==> src/rtl/palette_pkg.sv <==
// Shared palette constants: default 8-entry colour table and channel-width scaling.
package palette_pkg;

  localparam int unsigned DEF_CH_W    = 8;
  localparam int unsigned DEF_ENTRIES = 8;
  localparam int unsigned MAX_CH_W    = 16;
  localparam int unsigned MAX_RGB_W   = 3 * MAX_CH_W;

  // Reset contents, 8 bits per channel, R in the MSBs
  localparam logic [23:0] DEF_TABLE [DEF_ENTRIES] = '{
    24'hAAAAAA, 24'h000000, 24'hD2B48C, 24'hFFE4B5,
    24'hFFFFFF, 24'hFF4500, 24'hADFF2F, 24'hAAAAAA
  };

  // Default colour for any index; entries past the table are black
  function automatic logic [23:0] default_rgb(input int unsigned idx);
    logic [23:0] res;
    res = '0;
    if (idx < DEF_ENTRIES) res = DEF_TABLE[idx[2:0]];
    return res;
  endfunction

  // Rescale an 8-bit/channel colour to ch_w bits/channel (MSB aligned), packed in the LSBs
  function automatic logic [MAX_RGB_W-1:0] scale_rgb(input logic [23:0] c,
                                                     input int unsigned ch_w);
    logic [MAX_CH_W-1:0]  r;
    logic [MAX_CH_W-1:0]  g;
    logic [MAX_CH_W-1:0]  b;
    logic [MAX_RGB_W-1:0] res;
    r = MAX_CH_W'(c[23:16]);
    g = MAX_CH_W'(c[15:8]);
    b = MAX_CH_W'(c[7:0]);
    if (ch_w >= DEF_CH_W) begin
      r = r << (ch_w - DEF_CH_W);
      g = g << (ch_w - DEF_CH_W);
      b = b << (ch_w - DEF_CH_W);
    end else begin
      r = r >> (DEF_CH_W - ch_w);
      g = g >> (DEF_CH_W - ch_w);
      b = b >> (DEF_CH_W - ch_w);
    end
    res = (MAX_RGB_W'(r) << (2 * ch_w)) | (MAX_RGB_W'(g) << ch_w) | MAX_RGB_W'(b);
    return res;
  endfunction

endpackage

==> src/rtl/palette_lut_if.sv <==
// Pixel lookup, palette write and bank-swap signals of palette_lut.
interface palette_lut_if #(
  parameter int unsigned IDX_W = 3,
  parameter int unsigned CH_W  = 8
);
  localparam int unsigned RGB_W = 3 * CH_W;

  logic             pix_valid;
  logic [IDX_W-1:0] pix_idx;
  logic             pix_blank;
  logic             frame_start;
  logic             wr_en;
  logic [IDX_W-1:0] wr_idx;
  logic [RGB_W-1:0] wr_rgb;
  logic             swap_req;
  logic             rgb_valid;
  logic [RGB_W-1:0] rgb;
  logic             swap_pending;
  logic             active_bank;

  modport master (
    output pix_valid, pix_idx, pix_blank, frame_start,
    output wr_en, wr_idx, wr_rgb, swap_req,
    input  rgb_valid, rgb, swap_pending, active_bank
  );

  modport slave (
    input  pix_valid, pix_idx, pix_blank, frame_start,
    input  wr_en, wr_idx, wr_rgb, swap_req,
    output rgb_valid, rgb, swap_pending, active_bank
  );

endinterface

==> src/rtl/palette_bank.sv <==
// One palette bank: register array with synchronous write, combinational read,
// and reset load of the default colour table.
module palette_bank
  import palette_pkg::*;
#(
  parameter int unsigned IDX_W = 3,
  parameter int unsigned CH_W  = 8
) (
  input  logic               clk,
  input  logic               rst,
  input  logic               wr_en,
  input  logic [IDX_W-1:0]   wr_idx,
  input  logic [3*CH_W-1:0]  wr_rgb,
  input  logic [IDX_W-1:0]   rd_idx,
  output logic [3*CH_W-1:0]  rd_rgb_c
);

  localparam int unsigned RGB_W = 3 * CH_W;
  localparam int unsigned DEPTH = 1 << IDX_W;

  logic [RGB_W-1:0] mem [DEPTH];

  // Reset reloads every entry; otherwise one entry written per cycle
  always_ff @(posedge clk) begin
    if (rst) begin
      for (int unsigned i = 0; i < DEPTH; i++) begin
        mem[i] <= RGB_W'(scale_rgb(default_rgb(i), CH_W));
      end
    end else if (wr_en) begin
      mem[wr_idx] <= wr_rgb;
    end
  end

  assign rd_rgb_c = mem[rd_idx];

endmodule

==> src/rtl/palette_lut.sv <==
// Double-buffered colour palette: two-stage lookup from the active bank, writes to
// the shadow bank, bank swap deferred to the next frame start.
module palette_lut
  import palette_pkg::*;
#(
  parameter int unsigned IDX_W = 3,  // 1..8
  parameter int unsigned CH_W  = 8   // 1..MAX_CH_W
) (
  input  logic          clk,
  input  logic          rst,
  palette_lut_if.slave  bus
);

  localparam int unsigned RGB_W = 3 * CH_W;

  logic             active_bank_q;
  logic             swap_pending_q;
  logic             s1_valid_q;
  logic             s1_blank_q;
  logic [IDX_W-1:0] s1_idx_q;
  logic             rgb_valid_q;
  logic [RGB_W-1:0] rgb_q;
  logic [RGB_W-1:0] bank_rd_c [2];
  logic [RGB_W-1:0] lookup_c;

  // Bank b is the shadow (writable) bank whenever it is not active
  for (genvar b = 0; b < 2; b++) begin : g_bank
    palette_bank #(
      .IDX_W (IDX_W),
      .CH_W  (CH_W)
    ) u_bank (
      .clk      (clk),
      .rst      (rst),
      .wr_en    (bus.wr_en && (active_bank_q != 1'(b))),
      .wr_idx   (bus.wr_idx),
      .wr_rgb   (bus.wr_rgb),
      .rd_idx   (s1_idx_q),
      .rd_rgb_c (bank_rd_c[b])
    );
  end

  // Read uses the bank active during stage 1, so a swap landing then applies to that pixel
  assign lookup_c = bank_rd_c[active_bank_q];

  // Swap request is latched, then performed only at a frame start
  always_ff @(posedge clk) begin
    if (rst) begin
      active_bank_q  <= 1'b0;
      swap_pending_q <= 1'b0;
    end else if (bus.frame_start && swap_pending_q) begin
      active_bank_q  <= ~active_bank_q;
      swap_pending_q <= 1'b0;
    end else if (bus.swap_req) begin
      swap_pending_q <= 1'b1;
    end
  end

  // Two-stage lookup pipeline; blanked or idle slots output black
  always_ff @(posedge clk) begin
    if (rst) begin
      s1_valid_q  <= 1'b0;
      s1_blank_q  <= 1'b0;
      s1_idx_q    <= '0;
      rgb_valid_q <= 1'b0;
      rgb_q       <= '0;
    end else begin
      s1_valid_q  <= bus.pix_valid;
      s1_blank_q  <= bus.pix_blank;
      s1_idx_q    <= bus.pix_idx;
      rgb_valid_q <= s1_valid_q;
      rgb_q       <= (s1_valid_q && !s1_blank_q) ? lookup_c : '0;
    end
  end

  assign bus.rgb_valid    = rgb_valid_q;
  assign bus.rgb          = rgb_q;
  assign bus.swap_pending = swap_pending_q;
  assign bus.active_bank  = active_bank_q;

endmodule

==> src/flat_wrapper.sv <==
// flat-port wrapper written by rule: the top's interface ports become plain ports
module palette_lut_flat import palette_pkg::*;
#(
  parameter int unsigned IDX_W = 3,         
  parameter int unsigned CH_W  = 8                 
)
  (clk, rst, bus_pix_valid, bus_pix_idx, bus_pix_blank, bus_frame_start, bus_wr_en, bus_wr_idx, bus_wr_rgb, bus_swap_req, bus_rgb_valid, bus_rgb, bus_swap_pending, bus_active_bank);
  palette_lut_if #(.IDX_W(IDX_W), .CH_W(CH_W)) bus_i ();
  input  logic clk;
  input  logic rst;
  input wire logic [$bits(bus_i.pix_valid)-1:0] bus_pix_valid;
  input wire logic [$bits(bus_i.pix_idx)-1:0] bus_pix_idx;
  input wire logic [$bits(bus_i.pix_blank)-1:0] bus_pix_blank;
  input wire logic [$bits(bus_i.frame_start)-1:0] bus_frame_start;
  input wire logic [$bits(bus_i.wr_en)-1:0] bus_wr_en;
  input wire logic [$bits(bus_i.wr_idx)-1:0] bus_wr_idx;
  input wire logic [$bits(bus_i.wr_rgb)-1:0] bus_wr_rgb;
  input wire logic [$bits(bus_i.swap_req)-1:0] bus_swap_req;
  output wire logic [$bits(bus_i.rgb_valid)-1:0] bus_rgb_valid;
  output wire logic [$bits(bus_i.rgb)-1:0] bus_rgb;
  output wire logic [$bits(bus_i.swap_pending)-1:0] bus_swap_pending;
  output wire logic [$bits(bus_i.active_bank)-1:0] bus_active_bank;
  assign bus_i.pix_valid = bus_pix_valid;
  assign bus_i.pix_idx = bus_pix_idx;
  assign bus_i.pix_blank = bus_pix_blank;
  assign bus_i.frame_start = bus_frame_start;
  assign bus_i.wr_en = bus_wr_en;
  assign bus_i.wr_idx = bus_wr_idx;
  assign bus_i.wr_rgb = bus_wr_rgb;
  assign bus_i.swap_req = bus_swap_req;
  assign bus_rgb_valid = bus_i.rgb_valid;
  assign bus_rgb = bus_i.rgb;
  assign bus_swap_pending = bus_i.swap_pending;
  assign bus_active_bank = bus_i.active_bank;
  palette_lut #(.IDX_W(IDX_W), .CH_W(CH_W)) u_core (.clk(clk), .rst(rst), .bus(bus_i));
endmodule
==> config.mk <==
export PLATFORM = asap7
export DESIGN_NAME = palette_lut_flat
export DESIGN_NICKNAME = d
export VERILOG_FILES = /design/src/rtl/palette_pkg.sv /design/src/rtl/palette_lut_if.sv /design/src/rtl/palette_bank.sv /design/src/rtl/palette_lut.sv /design/src/flat_wrapper.sv
export SDC_FILE = /design/constraint.sdc
export NUM_CORES = 1
export LEC_CHECK = 0
export BUFFER_PORTS_ARGS = -buffer_cell BUFx2_ASAP7_75t_R
export CAP_MARGIN = 20
export CORE_MARGIN = 1.2
export CORE_UTILIZATION = 40
export CORNER = BC
export DETAILED_ROUTE_END_ITERATION = 10
export SLEW_MARGIN = 20
export SYNTH_ARGS = -nofsm -noshare
export SYNTH_HDL_FRONTEND = slang
export SYNTH_SLANG_ARGS = --single-unit
==> constraint.sdc <==
# times in ps, capacitances in fF
create_clock -name clk -period 250 [get_ports clk]
set_input_delay 37.5 -clock clk [delete_from_list [all_inputs] [get_ports clk]]
set_output_delay 37.5 -clock clk [all_outputs]
set_load 1 [all_outputs]
==> results.ini, run 1 <==
[yosys]
synth_seq_cells = 416
async_reset_ff_share_pct = 0
synth_ff_type = DFFHQNx1
synth_fp_nets = 2219
syn-cell-area_sq_um = 290
ys_types = 31
synth_top_area_share_pct = 41.9
synth_common_cells = DFFHQNx1 (416), AO21x1 (336), AND2x2 (181), BUFx2 (181), OA21x2 (166)
synth.area.top_cells = DFFHQNx1 (42%), AO21x1 (10%), OA21x2 (5.8%)
avgSynthCellArea_sq_um = 0.133
synthCells = 2182
yosysTopAreaCell = DFFHQNx1
ys_seq_area_share_pct = 41.9
ys.warnings.count = 1
synth_most_common_cell = DFFHQNx1

[pwr]
pwr-share-comb_pct = 10.5
powerDensity_mw_per_mm2 = 16300
ir_drop_uv = 6510
switching_share_pct = 25.4
p_int_uw = 3720
cellLeakagePower_uw = 0.206
clkPwrFrac_pct = 37.5
p_seq_share_pct = 52.0
p_sw_uw = 1260

[clock_tree]
cts_tree = done
insertion_delay_ps = 71
cts_inserted_buffers = 23
clk_path_buf_depth = 3
path_clk_slew_ps = 16
cts_sinks = 416
cts-root-buf = BUFx8
htreeDepth = 1

[grt]
grt_overflow_total = 0
grt_pass1_wl_microns = 11200
grt_usage_pct = 10.3
grt_pass1_vias = 18100
grt_max_degree = 73

[placed_design]
dp_hpwl_microns = 4980
portBuffers = 63
postPlaceCellArea_sq_um = 292
placed_cells = 2350
place_congestion = 0.567

[floorplanning]
die_h_microns = 29.3
coreArea_sq_um = 717
ioPinCount = 64
start_util_pct = 40.4
die_area_sq_um = 859
die_w_microns = 29.3
num_rows = 99

[worst_setup_path]
path_cells = BUFx6f, OR2x2, OA211x2, AO21x1, OAI22x1
cpMaxStageDelayCell = DFFHQNx3
critPathRequiredTime_ps = 306
crit_fanout = 34
max_stage_delay_ps = 65
start_kind = flop
critPathTopFamily = flip-flops
crit_type = flop to flop
worstPathArrival_ps = 276
crit_buf_inv = 1
end_kind = flop

[cells_and_area]
nNetsFinal = 2214
fin_cells = 2440
syn2layout_area_growth_pct = 5.28
fin_area_sq_um = 305
nFillCells = 3523
drive_gt1_share_pct = 31.5
seqCellArea_sq_um = 121
antenna_cells = 0
multi_input_area_sq_um = 146

[routing]
viasPerCell = 8.55
firstDrtPassIters = 4
m2_length_microns = 3100
routedWlPerCell_microns = 3.13
wl_m4_microns = 842
wl_m3_microns = 3580
wl_microns = 7640
drcViolationCount = 0
antenna_left = 0
dr_total_vias = 20900
drtIter0Drc = 550

[timing]
grt_setup_unrepaired = no
skew_ps = 7.25
maxSlewHeadroom_pct = 60.7
tightest_slew_ps = 126
hold_viol = 0
tns_ps = 0
hold_ws_ps = 4.35
finalSetupViolCount = 0
clock.fmax_ghz = 4.54
finalCritPeriodShare_pct = 88.1
final-max-slew-violation-count = 0
final.min_clock_period_ps = 220

[worst_hold_path]
hp-class = primary input to flop

[run_status]
status = complete, no violations

[run]
maxCapViolations = 0

==> power groups by stage <==
stage,Combinational [uW],Clock (uW),Sequential [uW]
floorplan,422,0,2680
global placement,498,0,2680
detailed placement,501,0,2680
CTS,520,1870,2600
global route,542,1940,2590
finish,523,1870,2590
==> registers in the layout (all words and copies together) (netlist names), named ones only <==
| name | flops |
|---|---|
| u_core.bus.active_bank | 1 |
| u_core.g_bank.u_bank.mem | 384 |
| u_core.bus.swap_pending | 1 |
| u_core.bus.rgb_valid | 1 |
| u_core.bus.rgb | 24 |
| u_core.s1_blank_q | 1 |
| u_core.s1_valid_q | 1 |
==> worst reg2reg max path, stage delays in order (launching register included) <==
cell	delay [ps]
DFFHQNx3	65
BUFx6f	31
OR2x2	43
OA211x2	27
AO21x1	19
OAI22x1	18
==> metrics by stage <==
stage	util [%]	setup WS (ps)	power, uW
after floorplan	-	68.9	3100
after detailed placement	40.8	25.9	3180
final	42.5	29.9	4980
after CTS	42.5	36.5	4990
after global placement	40.8	29.9	3180
after global routing	42.5	24.7	5070
==> cell usage in the layout (no fill, tap or decap), types with 20 or more instances in the layout <==
master    count
NAND2x1     114
BUFx3        58
OAI22x1      37
OR2x2        24
DFFHQNx1    415
OA211x2      58
AND3x1      109
OR3x1        74
BUFx16f      20
AOI21x1     105
AO22x1       26
BUFx2       116
INVx1        55
AO21x1      336
BUFx6f       35
OAI21x1     122
AO221x1      48
NOR2x1       44
OA21x2      166
AND2x2      181
==> per-layer routing <==
layer  GRT usage, %  vias to the layer above  part of all wire, %
M6                0                        0                0.013
M7                0                        -                    0
M1                -                     7614                    -
M2             26.7                    11800                   41
M3             20.3                     1368                   47
M4             1.93                       92                   11
M5             1.29                        2                  1.6
==> repair_timing <==
| item | 4_1_cts | 5_1_grt |
|---|---|---|
| hold endpoints to repair | 193 | 1 |
| resized for setup | 0 | 0 |
| hold buffers | 49 | 1 |
| setup buffers | 0 | 0 |
==> path summary, 6_finish.rpt <==
kind,depth (start not counted),endpoint,slack [ps],start
setup / recovery,5,u_core.bus.rgb[15],30,flop
hold / removal,3,u_core.g_bank[1].u_bank.mem[2][2],4,bus_wr_rgb[2]
setup reg to reg,5,u_core.bus.rgb[15],30,flop
hold reg to reg,1,u_core.bus.rgb_valid,42,u_core.s1_valid_q
==> cells by family after synthesis <==
logic type      Yosys count  share of synthesized area (%)
compound gates          898                           32.9
simple gates            572                           17.5
flops                   416                           41.9
buf+inv                 295                           7.62
xor+xnor                  1                         0.0554
==> cell type report <==
class | instances | area share [%]
Inverter | 59 | 0.884
Clock buffer | 35 | 2.82
Sequential cell | 416 | 39.8
Clock inverter | 5 | 0.119
Timing Repair Buffer | 206 | 6.05
Multi-Input combinational cell | 1471 | 48.0
Tap cell | 248 | 2.37
No activity file was read; power rests on OpenSTA's default activity.
==> inputs of run 2 (changes only) <==
- CELL_PAD_IN_SITES_DETAIL_PLACEMENT: default -> 0
- CELL_PAD_IN_SITES_GLOBAL_PLACEMENT: default -> 1
- PLACE_DENSITY_LB_ADDON: default -> 0.1
==> run 2 against run 1 <==
The flow now finishes with violations (setup timing). Final cell count increased by 1.2%. Power increased by 6.3%. Sequential power about the same. Non-clock buffer count increased by 27. Hold slack got worse by 0.21 ps. Wire length increased by 19%. Via count increased by 3.8%. Combinational power increased by 5.4%. Largest power group unchanged. Highest routed layer unchanged.
==> results.ini, run 2 (synthesis gave the netlist of run 1 again) <==
[floorplanning]
coreArea_sq_um = 717  ; unchanged
num_rows = 99  ; unchanged
die_area_sq_um = 859  ; unchanged
die_w_microns = 29.3  ; unchanged
start_util_pct = 40.4  ; unchanged
ioPinCount = 64  ; unchanged
die_h_microns = 29.3  ; unchanged

[placed_design]
portBuffers = 63  ; unchanged
dp_hpwl_microns = 5590  ; was 4980 microns
place_congestion = 0.562  ; was 0.567
post-place-ws_ps = 33.3  ; was 25.9 ps

[cells_and_area]
final_common_cell = DFFHQNx1  ; unchanged
layout_common_cells = DFFHQNx1 (415), AO21x1 (336), AND2x2 (181)  ; unchanged
antenna_cells = 0  ; unchanged
seqCellArea_sq_um = 121  ; unchanged
multi_input_area_sq_um = 146  ; unchanged
post-route-util_pct = 43.2  ; was 42.5%
regMostFlops = u_core.g_bank.u_bank.mem  ; unchanged
nNetsFinal = 2242  ; was 2,214
drive_gt1_share_pct = 32.4  ; was 31.5%
largest_reg_flops = 384  ; unchanged
nFillCells = 3584  ; was 3,523
syn2layout_area_growth_pct = 6.89  ; was 5.28%

[grt]
m4_usage_pct = 2.88  ; was 1.93%
grt_busiest_layer = M2  ; unchanged
grt_pass1_wl_microns = 12800  ; was 11,200 microns
grt_overflow_total = 0  ; unchanged
m2_usage_pct = 30.8  ; was 26.7%
grt_usage_pct = 12.3  ; was 10.3%
use_m3_pct = 24.8  ; was 20.3%
grt_max_degree = 59  ; was 73
grt_pass1_vias = 18500  ; was 18.1k

[routing]
dr_total_vias = 21600  ; was 20.9k
viasPerCell = 8.76  ; was 8.55
drcViolationCount = 0  ; unchanged
routedWlPerCell_microns = 3.68  ; was 3.13 microns
antenna_left = 0  ; unchanged
firstDrtPassIters = 4  ; unchanged
drtIter0Drc = 588  ; was 550
wl_microns = 9100  ; was 7640 microns

[worst_hold_path]
min_path_cells = 3  ; unchanged
hp-class = primary input to flop  ; unchanged
hold_end = u_core.g_bank[0].u_bank.mem[6][12]  ; was u_core.g_bank[1].u_bank.mem[2][2]
hp-start = bus_wr_rgb[12]  ; was bus_wr_rgb[2]

[timing]
hold_viol = 0  ; unchanged
clock.fmax_ghz = 3.99  ; was 4.54 GHz
maxSlewHeadroom_pct = 48.6  ; was 60.7%
final-max-slew-violation-count = 0  ; unchanged
finalSetupViolCount = 1  ; was 0
tns_ps = -0.626  ; was 0 ps
skew_ps = 9.03  ; was 7.25 ps
final.min_clock_period_ps = 251  ; was 220 ps
tightest_slew_ps = 164  ; was 126 ps
grt_setup_unrepaired = no  ; unchanged
finalCritPeriodShare_pct = 100  ; was 88.1%
fin_ws_ps = -0.626  ; was 29.9 ps

[clock_tree]
clk_path_buf_depth = 3  ; unchanged
insertion_delay_ps = 76  ; was 71 ps
cts_resized = 0  ; unchanged
path_clk_slew_ps = 16  ; about the same
cts_tree = done  ; unchanged
cts_inserted_buffers = 24  ; was 23
cts_setup_buffers = 0  ; unchanged
cts_sinks = 416  ; unchanged
htreeDepth = 1  ; unchanged
cts-root-buf = BUFx8  ; unchanged

[run_status]
status = finished with violations  ; was complete, no violations
violations = setup timing

[worst_setup_path]
worstPathArrival_ps = 311  ; was 276 ps
cpMaxStageDelayCell = DFFHQNx3  ; unchanged
r2r_cells = 5  ; unchanged
reg2reg_slack_ps = -0.6  ; was 30 ps
max_stage_delay_ps = 60  ; was 65 ps
crit_type = flop to flop  ; unchanged
crit_fanout = 58  ; was 34
r2r_end = u_core.bus.rgb[9]  ; was u_core.bus.rgb[15]
critPathRequiredTime_ps = 311  ; was 306 ps
path_cells = INVx3, BUFx24, OA211x2, AO21x1, OAI22x1  ; was BUFx6f, OR2x2, OA211x2, AO21x1, OAI22x1
end_kind = flop  ; unchanged
start_kind = flop  ; unchanged

[pwr]
powerDensity_mw_per_mm2 = 17100  ; was 16,300 mW/mm^2
cellLeakagePower_uw = 0.210  ; was 0.206 uW
ir_drop_uv = 10800  ; was 6510 uV

[run]
maxCapViolations = 0  ; unchanged

## run 2: cell types whose count changed in the layout (fill, tap and decap cells not counted), sizes merged
cell	change
CKINVDC	+1
INV	-4
BUF	+33
## run 2: how the worst max path moves through the flow
stage,depth (start not counted),to,start,slack (ps)
final,5,u_core.bus.rgb[9],flop,-0.6
after global routing,5,u_core.bus.rgb[9],flop,7
after CTS,6,u_core.bus.rgb[23],flop,38
after detailed placement,6,u_core.g_bank[0].u_bank.mem[6][9],rst,33
after global placement,6,u_core.g_bank[0].u_bank.mem[6][9],rst,36
after floorplan,5,u_core.g_bank[0].u_bank.mem[4][4],u_core.bus.active_bank,69
## run 2: final cells by class
cell class | count | share of cell area (%)
clock buffers | 41 | 3.44
clock inverters | 2 | 0.137
inverters | 59 | 0.871
multi-input cells | 1471 | 47.3
flip-flops and latches | 416 | 39.2
well taps | 248 | 2.33
repair buffers | 233 | 6.78
## run 2: repair_timing
action	4_1_cts	5_1_grt
hold buffers	59	2
hold endpoints to repair	209	3
setup endpoints to repair	0	0
## run 2: where the power goes
part | switching (uW) | internal, uW
Clock | 952 | 1200
Combinational | 340 | 211
Sequential | 27.8 | 2570
## run 2: critical path, delay by kind of cell (launching register included)
family	cells	cell delay, ps
buffers and inverters	2	45
DFF	1	60
AOI/OAI and AO/OA	3	79
## run 2: routing by layer
layer	routed length, microns	share of wire, %	vias up
M5	140	1.5	6
M7	0	0	-
M6	14	0.15	0
M1	-	-	7672
M4	824	9.1	115
M3	4330	48	1344
M2	3790	42	12500
## run 2: metrics by stage
step / area [sq um] / hold slack [ps] / cells / power, uW
after floorplan: 290 / 38.5 / 2182 / 3100
after global placement: 294 / 41.0 / 2366 / 3210
after detailed placement: 294 / 40.6 / 2366 / 3210
after CTS: 310 / 0.00561 / 2468 / 5310
after global routing: 310 / 1.03 / 2470 / 5400
final: 310 / 4.14 / 2470 / 5300
==> inputs of run 3 (changes only) <==
- CORE_UTILIZATION: 40 -> 35
==> run 3 against run 2 <==
Die area rose by 13%. Via count is 0.78% lower. Final cell count rose by 0.16%. The flow now finishes without violations. Sequential power barely moved. Wire length fell by 0.82%. Cell area decreased by 0.72%. Worst setup slack better by 7.3 ps.
==> results.ini, run 3 (synthesis gave the netlist of run 1 again) <==
[run_status]
status = complete, no violations  ; was finished with violations

[floorplanning]
start_util_pct = 35.2  ; was 40.4%
die_w_microns = 31.2  ; was 29.3 microns
die_h_microns = 31.2  ; was 29.3 microns
die_area_sq_um = 972  ; was 859 sq um
coreArea_sq_um = 822  ; was 717 sq um
num_rows = 106  ; was 99
ioPinCount = 64  ; unchanged

[grt]
grt_pass1_wl_microns = 12700  ; was 12,800 microns
grt_max_degree = 63  ; was 59
grt_overflow_total = 0  ; unchanged
grt_pass1_vias = 18400  ; was 18.5k
grt_usage_pct = 10.9  ; was 12.3%

[placed_design]
portBuffers = 63  ; unchanged
place_congestion = 0.557  ; was 0.562
dp_hpwl_microns = 5640  ; was 5590 microns
post-place-ws_ps = 16.3  ; was 33.3 ps

[timing]
tightest_slew_ps = 210  ; was 164 ps
fin_ws_ps = 6.64  ; was -0.626 ps
grt_setup_unrepaired = no  ; unchanged
clock.fmax_ghz = 4.11  ; was 3.99 GHz
tns_ps = 0  ; was -0.626 ps
final.min_clock_period_ps = 243  ; was 251 ps
finalSetupViolCount = 0  ; was 1
skew_ps = 7.53  ; was 9.03 ps
hold_viol = 0  ; unchanged
finalCritPeriodShare_pct = 97.3  ; was 100%
final-max-slew-violation-count = 0  ; unchanged
maxSlewHeadroom_pct = 34.5  ; was 48.6%

[routing]
routedWlPerCell_microns = 3.65  ; was 3.68 microns
antenna_left = 0  ; unchanged
viasPerCell = 8.68  ; was 8.76
wl_m3_microns = 4080  ; was 4330 microns
wl_microns = 9020  ; was 9100 microns
drtIter0Drc = 620  ; was 588
m2_length_microns = 4050  ; was 3790 microns
firstDrtPassIters = 4  ; unchanged
wl_m4_microns = 774  ; was 824 microns
dr_total_vias = 21500  ; was 21.6k
drcViolationCount = 0  ; unchanged

[worst_setup_path]
crit_type = flop to flop  ; unchanged
max_stage_delay_ps = 65  ; was 60 ps
critPathTopFamily = flip-flops  ; was compound AO/OA/AOI/OAI gates
crit_fanout = 61  ; was 58
start_kind = flop  ; unchanged
path_cells = BUFx24, OR2x2, OA211x2, AO21x1, OAI22x1  ; was INVx3, BUFx24, OA211x2, AO21x1, OAI22x1
end_kind = flop  ; unchanged
critPathRequiredTime_ps = 307  ; was 311 ps
cpMaxStageDelayCell = DFFHQNx3  ; unchanged
worstPathArrival_ps = 300  ; was 311 ps
crit_buf_inv = 1  ; was 2

[cells_and_area]
layout_common_cells = DFFHQNx1 (415), AO21x1 (336), AND2x2 (181)  ; unchanged
nNetsFinal = 2228  ; was 2,242
largest_reg_flops = 384  ; unchanged
post-route-util_pct = 37.4  ; was 43.2%
multi_input_area_sq_um = 146  ; unchanged
nFillCells = 4000  ; was 3,584
syn2layout_area_growth_pct = 6.13  ; was 6.89%
seqCellArea_sq_um = 121  ; unchanged
drive_gt1_share_pct = 32.0  ; was 32.4%
regMostFlops = u_core.g_bank.u_bank.mem  ; unchanged
antenna_cells = 0  ; unchanged
final_common_cell = DFFHQNx1  ; unchanged

[clock_tree]
path_clk_slew_ps = 14  ; was 16 ps
cts_tree = done  ; unchanged
htreeDepth = 1  ; unchanged
clk_path_buf_depth = 3  ; unchanged
cts-root-buf = BUFx8  ; unchanged
cts_setup_buffers = 0  ; unchanged
cts_inserted_buffers = 25  ; was 24
insertion_delay_ps = 75  ; was 76 ps
cts_sinks = 416  ; unchanged

[pwr]
ir_drop_uv = 8340  ; was 10,800 uV
cellLeakagePower_uw = 0.208  ; was 0.210 uW
powerDensity_mw_per_mm2 = 16600  ; was 17,100 mW/mm^2

[worst_hold_path]
hp-class = primary input to flop  ; unchanged
hp-start = bus_wr_rgb[12]  ; unchanged

[run]
maxCapViolations = 0  ; unchanged

==> run 3: cell count changes in the layout (fill, tap and decap cells not counted), sizes merged <==
cell,delta
CKINVDC,-1
INV,+4
BUF,-17
==> run 3: worst paths after layout <==
kind,endpoint,slack [ps],depth (start not counted)
worst max-delay path,u_core.bus.rgb[7],7,5
worst min-delay path,u_core.g_bank[1].u_bank.mem[3][12],5,4
worst max register to register,u_core.bus.rgb[7],7,5
worst min register to register,u_core.bus.rgb_valid,39,1
==> run 3: power by group <==
part           switching (uW)  total, uW  internal [uW]
Clock                     943       1960           1020
Combinational             338        541            203
Sequential               27.5       2600           2570
Total                    1310       5100           3790
==> run 3: stage by stage <==
step	hold slack (ps)	cell area, sq um	power (uW)	instances
2_1_floorplan	38.5	290	3100	2182
3_3_place_gp	39.7	293	3200	2369
3_5_place_dp	40.2	293	3200	2369
4_1_cts	0.172	307	5130	2474
5_1_grt	1.04	307	5210	2474
6_report	4.53	307	5100	2474
==> run 3: area by class of cell <==
class,count,share of cell area (%)
Multi-Input combinational cell,1471,47.6
Sequential cell,416,39.5
Timing Repair Buffer,218,6.42
Clock buffer,39,2.98
Tap cell,266,2.52
Inverter,59,0.877
Clock inverter,5,0.138
==> run 3: per-layer routing <==
metal | part of all wire (%) | up-vias | track usage (%)
M1 | - | 7644 | -
M2 | 45 | 12600 | 28.9
M3 | 45 | 1164 | 20.6
M4 | 8.6 | 90 | 2.30
M5 | 1.2 | 2 | 1.07
M6 | 0.066 | 0 | 0
M7 | 0 | - | 0
==> run 3: worst reg2reg max path, stage by stage, from the launching register on <==
cell      delay, ps
DFFHQNx3         65
BUFx24           34
OR2x2            70
OA211x2          27
AO21x1           18
OAI22x1          13
==> run 3: timing repair <==
item                      in CTS  in global routing
hold buffers                  61                  0
hold endpoints to repair     203                  0
resized for setup              0                  0
